## config.mk

```make
export PLATFORM = ihp-sg13g2
export DESIGN_NAME = elevator_car_request_panel_flat
export DESIGN_NICKNAME = d
export VERILOG_FILES = /design/src/rtl/elevator_car_request_panel_if.sv /design/src/rtl/elevator_car_request_panel.sv /design/src/flat_wrapper.sv
export SDC_FILE = /design/constraint.sdc
export NUM_CORES = 1
export LEC_CHECK = 0
export ABC_AREA = 1
export BUFFER_PORTS_ARGS = -buffer_cell sg13g2_buf_2
export CAP_MARGIN = 20
export CELL_PAD_IN_SITES_DETAIL_PLACEMENT = 1
export CELL_PAD_IN_SITES_GLOBAL_PLACEMENT = 1
export CORE_UTILIZATION = 50
export CTS_CLUSTER_SIZE = 8
export DETAILED_ROUTE_END_ITERATION = 6
export HOLD_SLACK_MARGIN = 0.08
export MAX_ROUTING_LAYER = Metal4
export PLACE_DENSITY = 0.92
export REMOVE_ABC_BUFFERS = 1
export SYNTH_ARGS = -nofsm -noshare
export SYNTH_HDL_FRONTEND = slang
export SYNTH_SLANG_ARGS = --single-unit
```

## constraint.sdc

```tcl
create_clock -name clk -period 2.9 [get_ports clk]
set_clock_uncertainty 0.05 [all_clocks]
set_input_delay 0.58 -clock clk [delete_from_list [all_inputs] [get_ports clk]]
set_output_delay 0.58 -clock clk [all_outputs]
set_load 0.05 [all_outputs]
```

## src/rtl/elevator_car_request_panel_if.sv

```systemverilog
// Request handshake between the car request panel (master) and the car request queue (slave).
interface elevator_car_request_panel_if #(
  parameter int unsigned NUM_FLOORS = 8
);
  localparam int unsigned FLOOR_W = $clog2(NUM_FLOORS);

  logic               req_valid;
  logic [FLOOR_W-1:0] req_floor;
  logic               req_ready;

  modport master (output req_valid, output req_floor, input req_ready);
  modport slave  (input req_valid, input req_floor, output req_ready);
endinterface

```

## src/rtl/elevator_car_request_panel.sv

```systemverilog
// In-car floor request panel: synchronise and debounce the buttons, latch one-shot
// pending requests, offer them round-robin over a valid/ready handshake and drive lamps.
// Optional feature macro: ELEVATOR_PANEL_SKIP_CURRENT_EN (drop presses of current_floor).
module elevator_car_request_panel #(
  parameter int unsigned NUM_FLOORS      = 8,
  parameter int unsigned DEBOUNCE_CYCLES = 4,
  localparam int unsigned FLOOR_W        = $clog2(NUM_FLOORS)
) (
  input  logic                  clk,
  input  logic                  reset_n,
  input  logic [NUM_FLOORS-1:0] buttons,
  input  logic [NUM_FLOORS-1:0] queue_status,
  input  logic [FLOOR_W-1:0]    current_floor,
  elevator_car_request_panel_if.master req_if,
  output logic [NUM_FLOORS-1:0] button_panel_light
);

  localparam int unsigned CNT_W = (DEBOUNCE_CYCLES > 1) ? $clog2(DEBOUNCE_CYCLES) : 1;
  localparam logic [CNT_W-1:0] CNT_MAX = CNT_W'(DEBOUNCE_CYCLES - 1);

  typedef enum logic {IDLE, OFFER} state_e;

  logic [NUM_FLOORS-1:0] sync1_q, sync2_q;
  logic [NUM_FLOORS-1:0] deb_q, deb_d, deb_prev_q;
  logic [CNT_W-1:0]      cnt_q [NUM_FLOORS];
  logic [CNT_W-1:0]      cnt_d [NUM_FLOORS];
  logic [NUM_FLOORS-1:0] pending_q, pending_d;
  logic [NUM_FLOORS-1:0] rise_c, offer_oh_c, skip_c, set_c, clr_c;
  logic [FLOOR_W-1:0]    rr_q, rr_d;
  logic [FLOOR_W-1:0]    req_floor_q, req_floor_d;
  logic                  req_valid_q, req_valid_d;
  logic [FLOOR_W-1:0]    pick_c;
  logic                  found_c;
  int unsigned           idx_c;
  state_e                state_q, state_d;

  // Two-flop synchroniser for the raw asynchronous buttons.
  always_ff @(posedge clk or negedge reset_n) begin
    if (!reset_n) begin
      sync1_q <= '0;
      sync2_q <= '0;
    end else begin
      sync1_q <= buttons;
      sync2_q <= sync1_q;
    end
  end

  // Debounce: a synced level must differ from the accepted level for DEBOUNCE_CYCLES cycles.
  always_comb begin
    deb_d = deb_q;
    for (int i = 0; i < NUM_FLOORS; i++) begin
      cnt_d[i] = '0;
      if (sync2_q[i] != deb_q[i]) begin
        if (cnt_q[i] == CNT_MAX) begin
          deb_d[i] = sync2_q[i];
        end else begin
          cnt_d[i] = cnt_q[i] + CNT_W'(1);
        end
      end
    end
  end

  // Debounce state and previous debounced level for rise detection.
  always_ff @(posedge clk or negedge reset_n) begin
    if (!reset_n) begin
      deb_q      <= '0;
      deb_prev_q <= '0;
      for (int i = 0; i < NUM_FLOORS; i++) cnt_q[i] <= '0;
    end else begin
      deb_q      <= deb_d;
      deb_prev_q <= deb_q;
      for (int i = 0; i < NUM_FLOORS; i++) cnt_q[i] <= cnt_d[i];
    end
  end

  // Press filtering: only rising edges count, minus floors already queued or on offer.
  always_comb begin
    rise_c     = deb_q & ~deb_prev_q;
    offer_oh_c = '0;
    skip_c     = '0;
    for (int i = 0; i < NUM_FLOORS; i++) begin
      offer_oh_c[i] = req_valid_q && (req_floor_q == FLOOR_W'(i));
`ifdef ELEVATOR_PANEL_SKIP_CURRENT_EN
      skip_c[i]     = (current_floor == FLOOR_W'(i));
`endif
    end
    set_c = rise_c & ~queue_status & ~offer_oh_c & ~skip_c;
  end

`ifndef ELEVATOR_PANEL_SKIP_CURRENT_EN
  logic unused_current_floor;
  assign unused_current_floor = ^current_floor;
`endif

  // Round-robin pick: first pending floor at or after rr_ptr, wrapping at NUM_FLOORS.
  always_comb begin
    found_c = 1'b0;
    pick_c  = '0;
    idx_c   = 0;
    for (int unsigned k = 0; k < NUM_FLOORS; k++) begin
      idx_c = (32'(rr_q) + k) % NUM_FLOORS;
      if (!found_c && pending_q[FLOOR_W'(idx_c)]) begin
        found_c = 1'b1;
        pick_c  = FLOOR_W'(idx_c);
      end
    end
  end

  // Offer FSM next state; a picked floor leaves pending as it goes on offer.
  always_comb begin
    state_d     = state_q;
    req_valid_d = req_valid_q;
    req_floor_d = req_floor_q;
    rr_d        = rr_q;
    clr_c       = '0;
    unique case (state_q)
      IDLE: begin
        if (found_c) begin
          req_valid_d = 1'b1;
          req_floor_d = pick_c;
          clr_c       = NUM_FLOORS'(1) << pick_c;
          state_d     = OFFER;
        end
      end
      OFFER: begin
        if (req_if.req_ready) begin
          req_valid_d = 1'b0;
          rr_d        = (req_floor_q == FLOOR_W'(NUM_FLOORS - 1)) ? '0
                                                                  : req_floor_q + FLOOR_W'(1);
          state_d     = IDLE;
        end
      end
      default: state_d = IDLE;
    endcase
    pending_d = (pending_q | set_c) & ~clr_c;
  end

  // FSM, pending set and round-robin pointer registers.
  always_ff @(posedge clk or negedge reset_n) begin
    if (!reset_n) begin
      state_q     <= IDLE;
      req_valid_q <= 1'b0;
      req_floor_q <= '0;
      rr_q        <= '0;
      pending_q   <= '0;
    end else begin
      state_q     <= state_d;
      req_valid_q <= req_valid_d;
      req_floor_q <= req_floor_d;
      rr_q        <= rr_d;
      pending_q   <= pending_d;
    end
  end

  assign req_if.req_valid   = req_valid_q;
  assign req_if.req_floor   = req_floor_q;
  assign button_panel_light = queue_status | pending_q | offer_oh_c;

endmodule

```

## src/flat_wrapper.sv

```systemverilog
// flat-port wrapper written by rule: the top's interface ports become plain ports
module elevator_car_request_panel_flat 
#(
  parameter int unsigned NUM_FLOORS      = 8,
  parameter int unsigned DEBOUNCE_CYCLES = 4,
  localparam int unsigned FLOOR_W        = $clog2(NUM_FLOORS)
)
  (clk, reset_n, buttons, queue_status, current_floor, button_panel_light, req_if_req_valid, req_if_req_floor, req_if_req_ready);
  elevator_car_request_panel_if #(.NUM_FLOORS(NUM_FLOORS)) req_if_i ();
  input  logic clk;
  input  logic reset_n;
  input  logic [NUM_FLOORS-1:0] buttons;
  input  logic [NUM_FLOORS-1:0] queue_status;
  input  logic [FLOOR_W-1:0] current_floor;
  output logic [NUM_FLOORS-1:0] button_panel_light;
  output wire logic [$bits(req_if_i.req_valid)-1:0] req_if_req_valid;
  output wire logic [$bits(req_if_i.req_floor)-1:0] req_if_req_floor;
  input wire logic [$bits(req_if_i.req_ready)-1:0] req_if_req_ready;
  assign req_if_req_valid = req_if_i.req_valid;
  assign req_if_req_floor = req_if_i.req_floor;
  assign req_if_i.req_ready = req_if_req_ready;
  elevator_car_request_panel #(.NUM_FLOORS(NUM_FLOORS), .DEBOUNCE_CYCLES(DEBOUNCE_CYCLES)) u_core (.clk(clk), .reset_n(reset_n), .buttons(buttons), .queue_status(queue_status), .current_floor(current_floor), .req_if(req_if_i), .button_panel_light(button_panel_light));
endmodule
```

======== Word-level counts from Yosys, hierarchy flattened ========
Cells that the tools add are included.
word-level totals
  register bits after elaboration ......... 64
  bits of input ports ..................... 22
  output and inout port bits .............. 12
  logic and storage cells ................. 177
operators by class
  add/sub/neg operators ................... 16
  magnitude comparators ................... 8
  equality and inequality tests ........... 25
  shift operators ......................... 1
  muxes and demuxes ....................... 57
  bitwise operators ....................... 12
  reductions and logical operators ........ 34
operators with widths
  cell                                                count
  bitwise AND 8 bit                                   4
  < comparator 3 x 4 -> 1 bit, second input constant  8
  two-way mux 2 bit                                   16
  NOT 8 bit                                           4
  two-way mux 3 bit                                   9
  binary-select mux 1 bit (select 3 bit)              8
  OR 8 bit                                            3
  AND reduction 2 bit                                 11
  two-way mux 1 bit                                   20
  adder 2 x 1 -> 2 bit, second input constant         8
  == test 2 bit, second input constant                8
  two-way mux 8 bit                                   2
  logical AND 1 bit                                   15
  adder 3 bit, second input constant                  4
  == test 3 bit, second input constant                4
  != test 1 bit                                       8
  << shifter 1 x 3 -> 8 bit, first input constant     1
  logical NOT 1 bit                                   7
  adder 3 x 1 -> 3 bit, second input constant         2
  adder 3 x 2 -> 3 bit, second input constant         2
  == test 3 x 2 -> 1 bit, second input constant       2
  one-hot mux 1 bit (2 select lines)                  2
  == test 3 x 1 -> 1 bit, second input constant       1
  logical NOT 3 bit                                   1
  3 further kinds                                     3

======== Depth between registers and ports, before layout ========
Gate-level depths: netlist of run 1.
  depth in word-level cells ............... 29
  gate-level depth with buffers ........... 18
  gate-level depth less buffers ........... 17

======== Least setup slack after synthesis of run 1 ========
No wires, ideal clock.
  path type ............................... reg2reg
  from .................................... register u_core.rr_q[1]
  to ...................................... register u_core.pending_q[2]
  setup time .............................. 0.118 ns
  arrival ................................. 1.435 ns
  data required time ...................... 2.732 ns
  setup slack ............................. 1.297 ns
  cell stages (with the launch flop) ...... 16
  path buffers ............................ 1
  clock period less this slack ............ 1.603 ns
  path through ............................ dfrbpq_1 > buf_8 > xnor2_1 > a21oi_2 > nand2_2 > nand2_2 > nor3_2 > nand3_1 > nor2b_1 > nand3_1 > nand2_1 > nand2_1 > nand2_2 > nand2_2 > nor2_1 > nor2b_1
between the ends
  word-level cells in the longest chain between the ends .. 29
  elaborated cells on any way between the ends .. 58
  classes of those cells .................. add/sub: 7; shift: 1; mux: 34; bitwise: 2; reduce/logical: 14
RTL lines
  element                                                        line                               text
  start: declaration                                             elevator_car_request_panel.sv:29   logic [FLOOR_W-1:0] rr_q, rr_d;
  start signal: assignment                                       elevator_car_request_panel.sv:150  rr_q <= rr_d;
  branches (longest 25 deep; another with adder 3 x 1 -> 3 bit)  --
  two-way mux 8 bit *                                            elevator_car_request_panel.sv:118  if (found_c) begin
  two-way mux 8 bit *                                            elevator_car_request_panel.sv:116  unique case (state_q)
  NOT 8 bit *                                                    elevator_car_request_panel.sv:135  pending_d = (pending_q | set_c) & ~clr_c;
  bitwise AND 8 bit *                                            elevator_car_request_panel.sv:135
  net u_core.pending_d[2]                                        elevator_car_request_panel.sv:27   logic [NUM_FLOORS-1:0] pending_q, pending_d;
  end signal: assignment                                         elevator_car_request_panel.sv:151  pending_q <= pending_d;
  end: declaration                                               elevator_car_request_panel.sv:27
Mark *: on every way through the listed nets, which the timed path passes. The select of a mux whose other input is x is not followed.
A chain may end at the register's enable or synchronous reset.

======== Worst setup path in the final report of run 1 ========
  from .................................... register u_core.rr_q[0]
  to ...................................... register u_core.pending_q[0]
The elaborated chain is that of the path after synthesis.

==> metrics.yaml, run 1 <==
detailed_routing:
  vias_per_cell: 6.27
  first_pass_iters: 4
  num_vias: 2738
  wl_mm: 12.2
  post_drt_wl_per_cell_um: 27.9
  drt_iter0_drc: 191
  drc: 0
  ant_nets: 0
synthesis:
  yosys_register_bits: 64
  yosysWarnings: 1
  yosysSeqAreaShare_pct: 54.1
  synth_area_mm2: 0.00580
  synth_cell_types: 25
  yosysTopAreaCell: "dfrbpq_1"
  syn-instance-count: 380
  synth.area.top_cells: "dfrbpq_1 (54%), nand2_1 (12%), nor2_1 (6.6%), nand3_1 (4.8%), inv_1 (3.8%)"
  avgSynthCellArea_um2: 15.3
  yosys.area.top_type_share_pct: 54.1
sta:
  maxSlewHeadroom_pct: 87.3
  fin_crit_ns: 2.19
  rsz0062_at_grt: "no"
  hold_violations: 0
  setup_slack_ns: 0.711
  tns_ns: 0
  slew_violations: 0
  final.period_utilization_pct: 75.5
  worstMarginPinSlew_ns: 0.320
  drv_fanout: 1
  max_freq_mhz: 457
  setup_violations: 0
  whs_ns: 0.142
setup_path:
  worst_ep_required_time_ns: 3.05
  worstPathArrival_ns: 2.34
  crit_type: "flop to flop"
  critPathLaunchType: "flop"
  cp-end-kind: "flop"
  critPathMaxFanout: 8
placed_design:
  place_ws_ns: 0.747
  port_buffers: 30
  placed_area_mm2: 0.00611
  gp_congestion: 0.583
  dp_hpwl_mm: 8.90
cts:
  h-tree-depth: 4
  clkSinkCount: 64
  cts_tree: "done"
  cts.path.max_buffers: 2
  ctsResizeCount: 0
  cts_root_buf: "buf_4"
  cts_setup_buffers: 0
  clk_latency_ns: 0.33
  holdBufCountCts: 0
  path_clk_slew_ns: 0.03
  numCtsBuffers: 17
global_routing:
  grt_pass1_vias: 2829
  grt_antenna_before_repair: 0
  grt_pass1_wl_mm: 19.5
  overflow: 0
  gr-usage-all-layers_pct: 12.2
  grt_max_degree: 17
power:
  p_total_mw: 3.95
  p_per_area_mw_per_mm2: 608
  p_leak_nw: 287
  peakVddDrop_mv: 6.90
run:
  cap_viol_max_count: 0
floorplan:
  tap_cells: 0
  dieArea_mm2: 0.0204
  die_h_um: 143
  rows: 28
  initial_core_util_pct: 51.2
  ioPinCount: 34
  coreArea_mm2: 0.0113
  die_w_um: 143
status:
  status: "finished with violations"
  violations: "max-fanout violations"
final_layout:
  drive_above_1_share_pct: 13.3
  final_common_cell: "nand2_1"
  area_growth_pct: 12.1
  num_antenna_cells: 0
  nets: 461
  layout_common_cells: "nand2_1 (96), dfrbpq_1 (64), nor2_1 (53)"
  final_area_mm2: 0.00650
min_path:
  holdCritPathClass: "flop to flop"
layout make-up:
cell class	count	area (um^2)
timing repair buffer	44	376
clock buffer	17	392
sequential	64	3140
inverter	42	230
multi-input combinational	270	2370
fill	789	4830
logic make-up after synthesis:
group | Yosys count | synth area share, %
compound gates | 25 | 4.19
xor+xnor | 12 | 3.00
buf+inv | 46 | 5.10
flops | 64 | 54.1
mux | 6 | 1.88
simple gates | 227 | 31.8
where the power goes:
| part | internal, mW | total (mW) | switching, mW |
|---|---|---|---|
| Sequential | 1.60 | 1.77 | 0.168 |
| Clock | 0.414 | 0.651 | 0.236 |
| Combinational | 0.508 | 1.54 | 1.03 |
| Total | 2.52 | 3.95 | 1.43 |
worst paths after layout:
kind / depth (start not counted) / slack [ns] / from / endpoint
setup / recovery: 13 / 0.71 / u_core.rr_q[0] / u_core.pending_q[0]
hold / removal: 0 / 0.14 / u_core.sync1_q[2] / u_core.sync2_q[2]
setup reg to reg: 13 / 0.71 / u_core.rr_q[0] / u_core.pending_q[0]
hold reg to reg: 0 / 0.14 / u_core.sync1_q[2] / u_core.sync2_q[2]
max in group asynchronous: 4 / 1.63 / reset_n / u_core.pending_q[5]
min in group asynchronous: 1 / 0.45 / reset_n / u_core.cnt_q[0]
metal layers:
layer	up-vias	routed length (um)	GRT usage (%)
Metal5	-	0	-
Metal4	0	659	0.643
Metal3	81	4410	11.0
Metal2	1277	7140	25.4
Metal1	1380	-	-
flip-flops by register name, indices dropped and copies added, names as in the netlist:
signal and flops:
u_core.req_if.req_valid 1, u_core.deb_q 8, u_core.state_q 1, u_core.sync2_q 8
u_core.cnt_q 16, u_core.sync1_q 8, u_core.deb_prev_q 8, u_core.req_if.req_floor 3
u_core.rr_q 3, u_core.pending_q 8
through the flow:
step	util, %	instances
6_report	57.4	437
5_1_grt	57.4	437
3_3_place_gp	53.9	420
2_1_floorplan	-	376
4_1_cts	57.4	437
3_5_place_dp	53.9	420
worst max-delay path, cell delays in order, from the launching register on:
cell,delay [ns]
dfrbpq_1,0.27
inv_1,0.17
buf_1,0.17
nand2_1,0.08
nand3_1,0.13
nand3_1,0.09
nand2_1,0.09
nor3_2,0.18
nand3_1,0.14
nor4_1,0.26
nor2_1,0.24
nand2b_1,0.08
nor3_1,0.06
nor2b_1,0.06
synth_stat cells (all sizes together):
cell	n
a21oi	17
inv	42
and3	1
nand4	1
nand2	101
dfrbpq	64
nor2	54
nand3b	8
a221oi	1
mux2	6
nor3	16
buf	4
nand3	31
o21ai	7
nand2b	4
nor2b	10
xnor2	11
xor2	1
nor4	1
Power figures use the tool's default switching activity.
==> run 2, diff against run 1 <==
--- a/config.mk
+++ b/config.mk
@@ -10,12 +10,12 @@
 export CAP_MARGIN = 20
 export CELL_PAD_IN_SITES_DETAIL_PLACEMENT = 1
 export CELL_PAD_IN_SITES_GLOBAL_PLACEMENT = 1
-export CORE_UTILIZATION = 50
+export CORE_UTILIZATION = 46
 export CTS_CLUSTER_SIZE = 8
 export DETAILED_ROUTE_END_ITERATION = 6
 export HOLD_SLACK_MARGIN = 0.08
 export MAX_ROUTING_LAYER = Metal4
-export PLACE_DENSITY = 0.92
+export PLACE_DENSITY = 0.86
 export REMOVE_ABC_BUFFERS = 1
 export SYNTH_ARGS = -nofsm -noshare
 export SYNTH_HDL_FRONTEND = slang
==> constraint.sdc (replaced) <==
create_clock -name clk -period 2.2 [get_ports clk]
set_clock_uncertainty 0.05 [all_clocks]
set_input_delay 0.44 -clock clk [delete_from_list [all_inputs] [get_ports clk]]
set_output_delay 0.44 -clock clk [all_outputs]
set_load 0.05 [all_outputs]
==> run 2 against run 1 <==
  * The run still ends with max-fanout violations unresolved
  * Hold slack improved by 0.0010 ns
  * Maximum frequency increased by 7.1%
  * Count of clock-buffer cells in the layout unchanged
  * Global-route usage decreased by 2.3 points
  * Flip-flop and latch count unchanged
  * Utilization decreased by 3.2 points
  * Via count decreased by 4.3%
  * Sequential share of layout area decreased by 1.1 points
==> metrics.yaml, run 2 (same netlist as run 1, synthesis figures left out) <==
setup_path:
  crit_chain: "buf_2 > buf_1 > nor2_1 > nand2b_1 > nand2_1 > nand2_2 > nor3_2 > nand3_1 > nor2b_1 > nand3_1 > buf_1 > nand3_1 > nand2_2 > nor2_2 > a21oi_1"
  worst_ep_required_time_ns: 2.36  # -0.69 ns
  r2r_start: "u_core.rr_q[0]"
  crit_buf_inv: 3  # +1
  path_depth: 15  # +2
  crit_type: "flop to flop"
  cp-end-kind: "flop"
  critPathLaunchType: "flop"
  worstPathArrival_ns: 2.20  # -0.14 ns
  cp_slowest_cell: "dfrbpq_1"
  critical_path.top_delay_family: "simple AND/OR/NAND/NOR gates"
  reg2reg_slack_ns: 0.16  # -0.55 ns
  cp_common_cell: "nand3_1"
  cpPeakStageDelay_ns: 0.23  # -0.04 ns
  r2r_cells: 15  # +2
  r2r_end: "u_core.pending_q[1]"
  critPathMaxFanout: 8  # unchanged
sta:
  hold_violations: 0  # unchanged
  setup_violations: 0  # unchanged
  max_freq_mhz: 489  # +7.1%
  worstMarginPinSlew_ns: 0.343  # +0.0237 ns
  fin_crit_ns: 2.04  # -0.146 ns
  slew_violations: 0  # unchanged
  maxSlewHeadroom_pct: 86.3  # -0.95 points
  drv_fanout: 1  # unchanged
  final.period_utilization_pct: 92.9  # +17 points
  tns_ns: 0  # unchanged
detailed_routing:
  wl_mm: 10.8  # -12%
  num_vias: 2621  # -4.3%
  drc: 0  # unchanged
  vias_per_cell: 5.81  # -7.2%
  drt_iter0_drc: 82  # -57%
  ant_nets: 0  # unchanged
  first_pass_iters: 4  # unchanged
  post_drt_wl_per_cell_um: 23.9  # -15%
final_layout:
  nets: 475  # +3.0%
  num_antenna_cells: 0  # unchanged
  drive_above_1_share_pct: 14.4  # +1.1 points
  area_growth_pct: 14.6
  layout_common_cells: "nand2_1 (96), dfrbpq_1 (64), nor2_1 (52)"
  top_register: "u_core.cnt_q"
  final_common_cell: "nand2_1"
  largest_register_ffs: 16  # unchanged
cts:
  path_clk_slew_ns: 0.03  # about the same
  h-tree-depth: 4  # unchanged
  cts_root_buf: "buf_4"
  cts.path.max_buffers: 2  # unchanged
  clkSinkCount: 64  # unchanged
  numCtsBuffers: 17  # unchanged
  clk_latency_ns: 0.33  # about the same
  cts_tree: "done"
min_path:
  holdCritPathClass: "primary input to flop"
  holdPathEnd: "u_core.sync1_q[5]"
  hp-start: "buttons[5]"
  hold_path_depth: 1  # +1
status:
  status: "finished with violations"
  violations: "max-fanout violations"
floorplan:
  die_h_um: 147  # +3.2%
  dieArea_mm2: 0.0217  # +6.5%
  die_w_um: 147  # +3.2%
  coreArea_mm2: 0.0123  # +8.2%
  ioPinCount: 34  # unchanged
  initial_core_util_pct: 47.3  # -3.9 points
  rows: 29  # +3.6%
  tap_cells: 0  # unchanged
global_routing:
  overflow: 0  # unchanged
  grt_max_degree: 17  # unchanged
  grt_pass1_wl_mm: 17.4  # -11%
  grt_pass1_vias: 2727  # -3.6%
  grt_antenna_before_repair: 0  # unchanged
  gr-usage-all-layers_pct: 9.90  # -2.3 points
placed_design:
  port_buffers: 30  # unchanged
  dp_hpwl_mm: 8.62  # -3.1%
  gp_congestion: 0.595  # +2.1%
run:
  cap_viol_max_count: 0  # unchanged
==> run 2: routing by layer <==
metal / wire (um) / up-vias / GRT usage [%] / share of wire, %
Metal5: 0 / - / - / 0
Metal4: 192 / 0 / 0 / 1.8
Metal3: 4000 / 41 / 9.51 / 37
Metal2: 6570 / 1169 / 20.3 / 61
Metal1: - / 1411 / - / -
==> run 2: how the worst max path moves through the flow <==
stage	startpoint	endpoint	slack (ns)
floorplan	u_core.rr_q[0]	u_core.pending_q[2]	0.36
global placement	u_core.rr_q[1]	u_core.pending_q[0]	0.22
detailed placement	u_core.rr_q[0]	u_core.pending_q[0]	0.03
CTS	u_core.rr_q[0]	u_core.pending_q[0]	0.008
global route	u_core.rr_q[0]	u_core.pending_q[0]	-0.007
finish	u_core.rr_q[0]	u_core.pending_q[1]	0.16
==> run 2: final cells by class <==
class | count | area [um^2]
repair buffers | 58 | 497
fillers | 857 | 5610
inverters | 42 | 232
clock buffers | 17 | 392
multi-input cells | 270 | 2390
flip-flops and latches | 64 | 3140
==> run 2: timing repair <==
action                     CTS  global route
hold buffers                 0             0
setup buffers                0             7
setup endpoints to repair    0            12
resized for setup            0             5
==> run 2: metrics by stage <==
stage / util [%] / hold WS (ns) / instances / worst slack [ns] / instance area (um^2)
floorplan: - / 0.134 / 376 / 0.363 / 5740
global placement: 50.2 / 0.134 / 426 / 0.223 / 6160
detailed placement: 50.3 / 0.136 / 427 / 0.0297 / 6160
CTS: 53.5 / 0.129 / 444 / 0.00809 / 6560
global route: 54.2 / 0.107 / 451 / -0.00671 / 6650
finish: 54.2 / 0.143 / 451 / 0.157 / 6650
==> run 2: worst reg2reg max path, delay by kind of cell, from the launching register on <==
kind            cells  stage delay [ns]
buf+inv             3             0.42
flops               1             0.23
simple gates       11             1.15
compound gates      1             0.08
Power of run 2 is not shown: default switching activity piles up to over one toggle a cycle in this logic, so the estimate is an artifact.
==> run 3, diff against run 2 <==
--- a/config.mk
+++ b/config.mk
@@ -15,7 +15,7 @@
 export DETAILED_ROUTE_END_ITERATION = 6
 export HOLD_SLACK_MARGIN = 0.08
 export MAX_ROUTING_LAYER = Metal4
-export PLACE_DENSITY = 0.86
+export PLACE_DENSITY = 0.89
 export REMOVE_ABC_BUFFERS = 1
 export SYNTH_ARGS = -nofsm -noshare
 export SYNTH_HDL_FRONTEND = slang
==> run 3 against run 2 <==
  * Largest cell class unchanged
  * Flip-flop and latch count is the same
  * The run still ends with max-fanout violations unresolved
  * Hold slack improved by 0.00076 ns
  * Via count up 0.69%
==> metrics.yaml, run 3 (same netlist as run 1, synthesis figures left out) <==
power:
  p_seq_share_pct: 44.4
  swShare_pct: 35.9
  p_int_mw: 3.36
  combPwrFrac_pct: 39.4
  peakVddDrop_mv: 12.5
  p_per_area_mw_per_mm2: 798
  power.switching_mw: 1.89
  p_clk_share_pct: 16.2
  p_leak_nw: 345
global_routing:
  gr-usage-all-layers_pct: 10.5  # +0.56 points
  grt_max_degree: 17  # unchanged
  grt_pass1_vias: 2750  # +0.84%
  grt_pass1_wl_mm: 18.1  # +4.1%
  grt_antenna_before_repair: 0  # unchanged
  overflow: 0  # unchanged
status:
  violations: "max-fanout violations"
  status: "finished with violations"
floorplan:
  die_w_um: 147  # unchanged
  coreArea_mm2: 0.0123  # unchanged
  rows: 29  # unchanged
  dieArea_mm2: 0.0217  # unchanged
  initial_core_util_pct: 47.3  # unchanged
  tap_cells: 0  # unchanged
  ioPinCount: 34  # unchanged
  die_h_um: 147  # unchanged
cts:
  numCtsBuffers: 17  # unchanged
  cts_root_buf: "buf_4"
  cts.path.max_buffers: 2  # unchanged
  path_clk_slew_ns: 0.03  # about the same
  clkSinkCount: 64  # unchanged
  holdBufCountCts: 0  # unchanged
  h-tree-depth: 4  # unchanged
  clk_latency_ns: 0.33  # about the same
  cts_tree: "done"
sta:
  maxSlewHeadroom_pct: 88.9  # +2.6 points
  rsz0062_at_grt: "no"
  max_freq_mhz: 504  # +3.0%
  setup_slack_ns: 0.217  # +0.0601 ns
  fin_crit_ns: 1.98  # -0.0601 ns
  hold_violations: 0  # unchanged
  tns_ns: 0  # unchanged
  slew_violations: 0  # unchanged
  setup_violations: 0  # unchanged
  final.period_utilization_pct: 90.2  # -2.7 points
  worstMarginPinSlew_ns: 0.278  # -0.0654 ns
  drv_fanout: 1  # unchanged
setup_path:
  r2r_end: "u_core.pending_q[4]"
  worstPathArrival_ns: 2.14  # -0.06 ns
  cpPeakStageDelay_ns: 0.27  # +0.04 ns
  critPathLaunch: "u_core.rr_q[1]"
  r2r_start: "u_core.rr_q[1]"
  crit_type: "flop to flop"
  critPathMaxFanout: 7  # -1
  reg2reg_slack_ns: 0.22  # +0.06 ns
  cp-end-kind: "flop"
  cp_slowest_cell: "dfrbpq_1"
  r2r_cells: 16  # +1
  critPathLaunchType: "flop"
  cp_common_cell: "nand2_1"
  crit_chain: "buf_1 > xor2_1 > nand2_1 > nand2_1 > nand2_1 > nand2_2 > nor3_2 > buf_1 > nand3_1 > nand2_1 > nand2_1 > nand2_1 > nor2_1 > nand2_2 > nor3_1 > nor2b_1"
  critical_path.top_delay_family: "simple AND/OR/NAND/NOR gates"
  crit_buf_inv: 2  # -1
  endpoint: "u_core.pending_q[4]"
  path_depth: 16  # +1
  worst_ep_required_time_ns: 2.35  # about the same
detailed_routing:
  drc: 0  # unchanged
  num_vias: 2639  # +0.69%
  route.metal3.wl_mm: 4.00  # about the same
  wl_metal2_mm: 7.12  # +8.5%
  first_pass_iters: 4  # unchanged
  post_drt_wl_per_cell_um: 25.7  # +7.7%
  wl_metal4_um: 318  # +66%
  drt_iter0_drc: 165  # +100%
  wl_mm: 11.4  # +6.3%
  vias_per_cell: 5.93  # +2.0%
  ant_nets: 0  # unchanged
final_layout:
  nets: 469  # -1.3%
  multi_input_area_mm2: 0.00238  # -0.46%
  final_common_cell: "nand2_1"
  largest_register_ffs: 16  # unchanged
  seq_area_mm2: 0.00314  # about the same
  final_area_mm2: 0.00658  # -1.1%
  final_util_pct: 53.6  # -0.58 points
  drive_above_1_share_pct: 13.9  # -0.48 points
  area_growth_pct: 13.4
  layout_common_cells: "nand2_1 (96), dfrbpq_1 (63), nor2_1 (53)"
  fillers: 835  # -2.6%
  num_antenna_cells: 0  # unchanged
  top_register: "u_core.cnt_q"
placed_design:
  gp_congestion: 0.597  # +0.34%
  port_buffers: 30  # unchanged
  placed_area_mm2: 0.00614  # -0.41%
  place_ws_ns: 0.0872  # +0.0574 ns
  dp_hpwl_mm: 8.72  # +1.2%
min_path:
  hp-start: "u_core.sync1_q[6]"
  holdCritPathClass: "flop to flop"
  hold_path_depth: 0  # -1
run:
  cap_viol_max_count: 0  # unchanged
-- run 3: cell types whose count changed in the layout (fill, tap and decap cells not counted), sizes merged --
cell,delta
buf,-6
-- run 3: routing by layer --
layer / vias to the layer above / part of all wire (%) / global-route usage, %
Metal1: 1399 / - / -
Metal2: 1193 / 62 / 22.3
Metal3: 47 / 35 / 9.40
Metal4: 0 / 2.8 / 0
Metal5: - / 0 / -
-- run 3: power by group through the flow --
stage / sequential (mW) / combinational, mW / clock (mW)
2_1_floorplan: 2.32 / 1.41 / 0
3_3_place_gp: 2.30 / 1.89 / 0
3_5_place_dp: 2.33 / 1.99 / 0
4_1_cts: 2.33 / 2.02 / 0.862
5_1_grt: 2.37 / 2.32 / 0.912
6_report: 2.33 / 2.07 / 0.851
-- run 3: layout make-up --
type,instances,area share (%)
multi-input cells,270,36.2
clock buffers,17,5.96
inverters,42,3.53
repair buffers,52,6.62
flip-flops and latches,64,47.7
-- run 3: worst min-delay path by stage --
| stage | endpoint | slack (ns) |
|---|---|---|
| after floorplan | u_core.sync2_q[0] | 0.13 |
| after global placement | u_core.sync2_q[4] | 0.13 |
| after detailed placement | u_core.sync2_q[6] | 0.14 |
| after CTS | u_core.sync1_q[6] | 0.13 |
| after global routing | u_core.sync1_q[4] | 0.11 |
| final | u_core.sync2_q[6] | 0.14 |
-- run 3: stage by stage --
| stage | hold WS [ns] | instances | power, mW |
|---|---|---|---|
| global route | 0.110 | 445 | 5.61 |
| finish | 0.144 | 445 | 5.25 |
| CTS | 0.133 | 441 | 5.21 |
| detailed placement | 0.136 | 424 | 4.32 |
| global placement | 0.134 | 424 | 4.19 |
| floorplan | 0.134 | 376 | 3.73 |
-- run 3: worst reg2reg max path, stage delays in order, from the launching register on --
cell and delay (ns):
dfrbpq_1 0.27, buf_1 0.15, xor2_1 0.22, nand2_1 0.10
nand2_1 0.06, nand2_1 0.07, nand2_2 0.06, nor3_2 0.04
buf_1 0.09, nand3_1 0.05, nand2_1 0.08, nand2_1 0.06
nand2_1 0.08, nor2_1 0.10, nand2_2 0.11, nor3_1 0.19
nor2b_1 0.07
-- run 3: what timing repair did --
action | 4_1_cts | 5_1_grt
endpoints found under the setup margin | 0 | 12
gates resized for setup | 0 | 4
setup buffers | 0 | 4
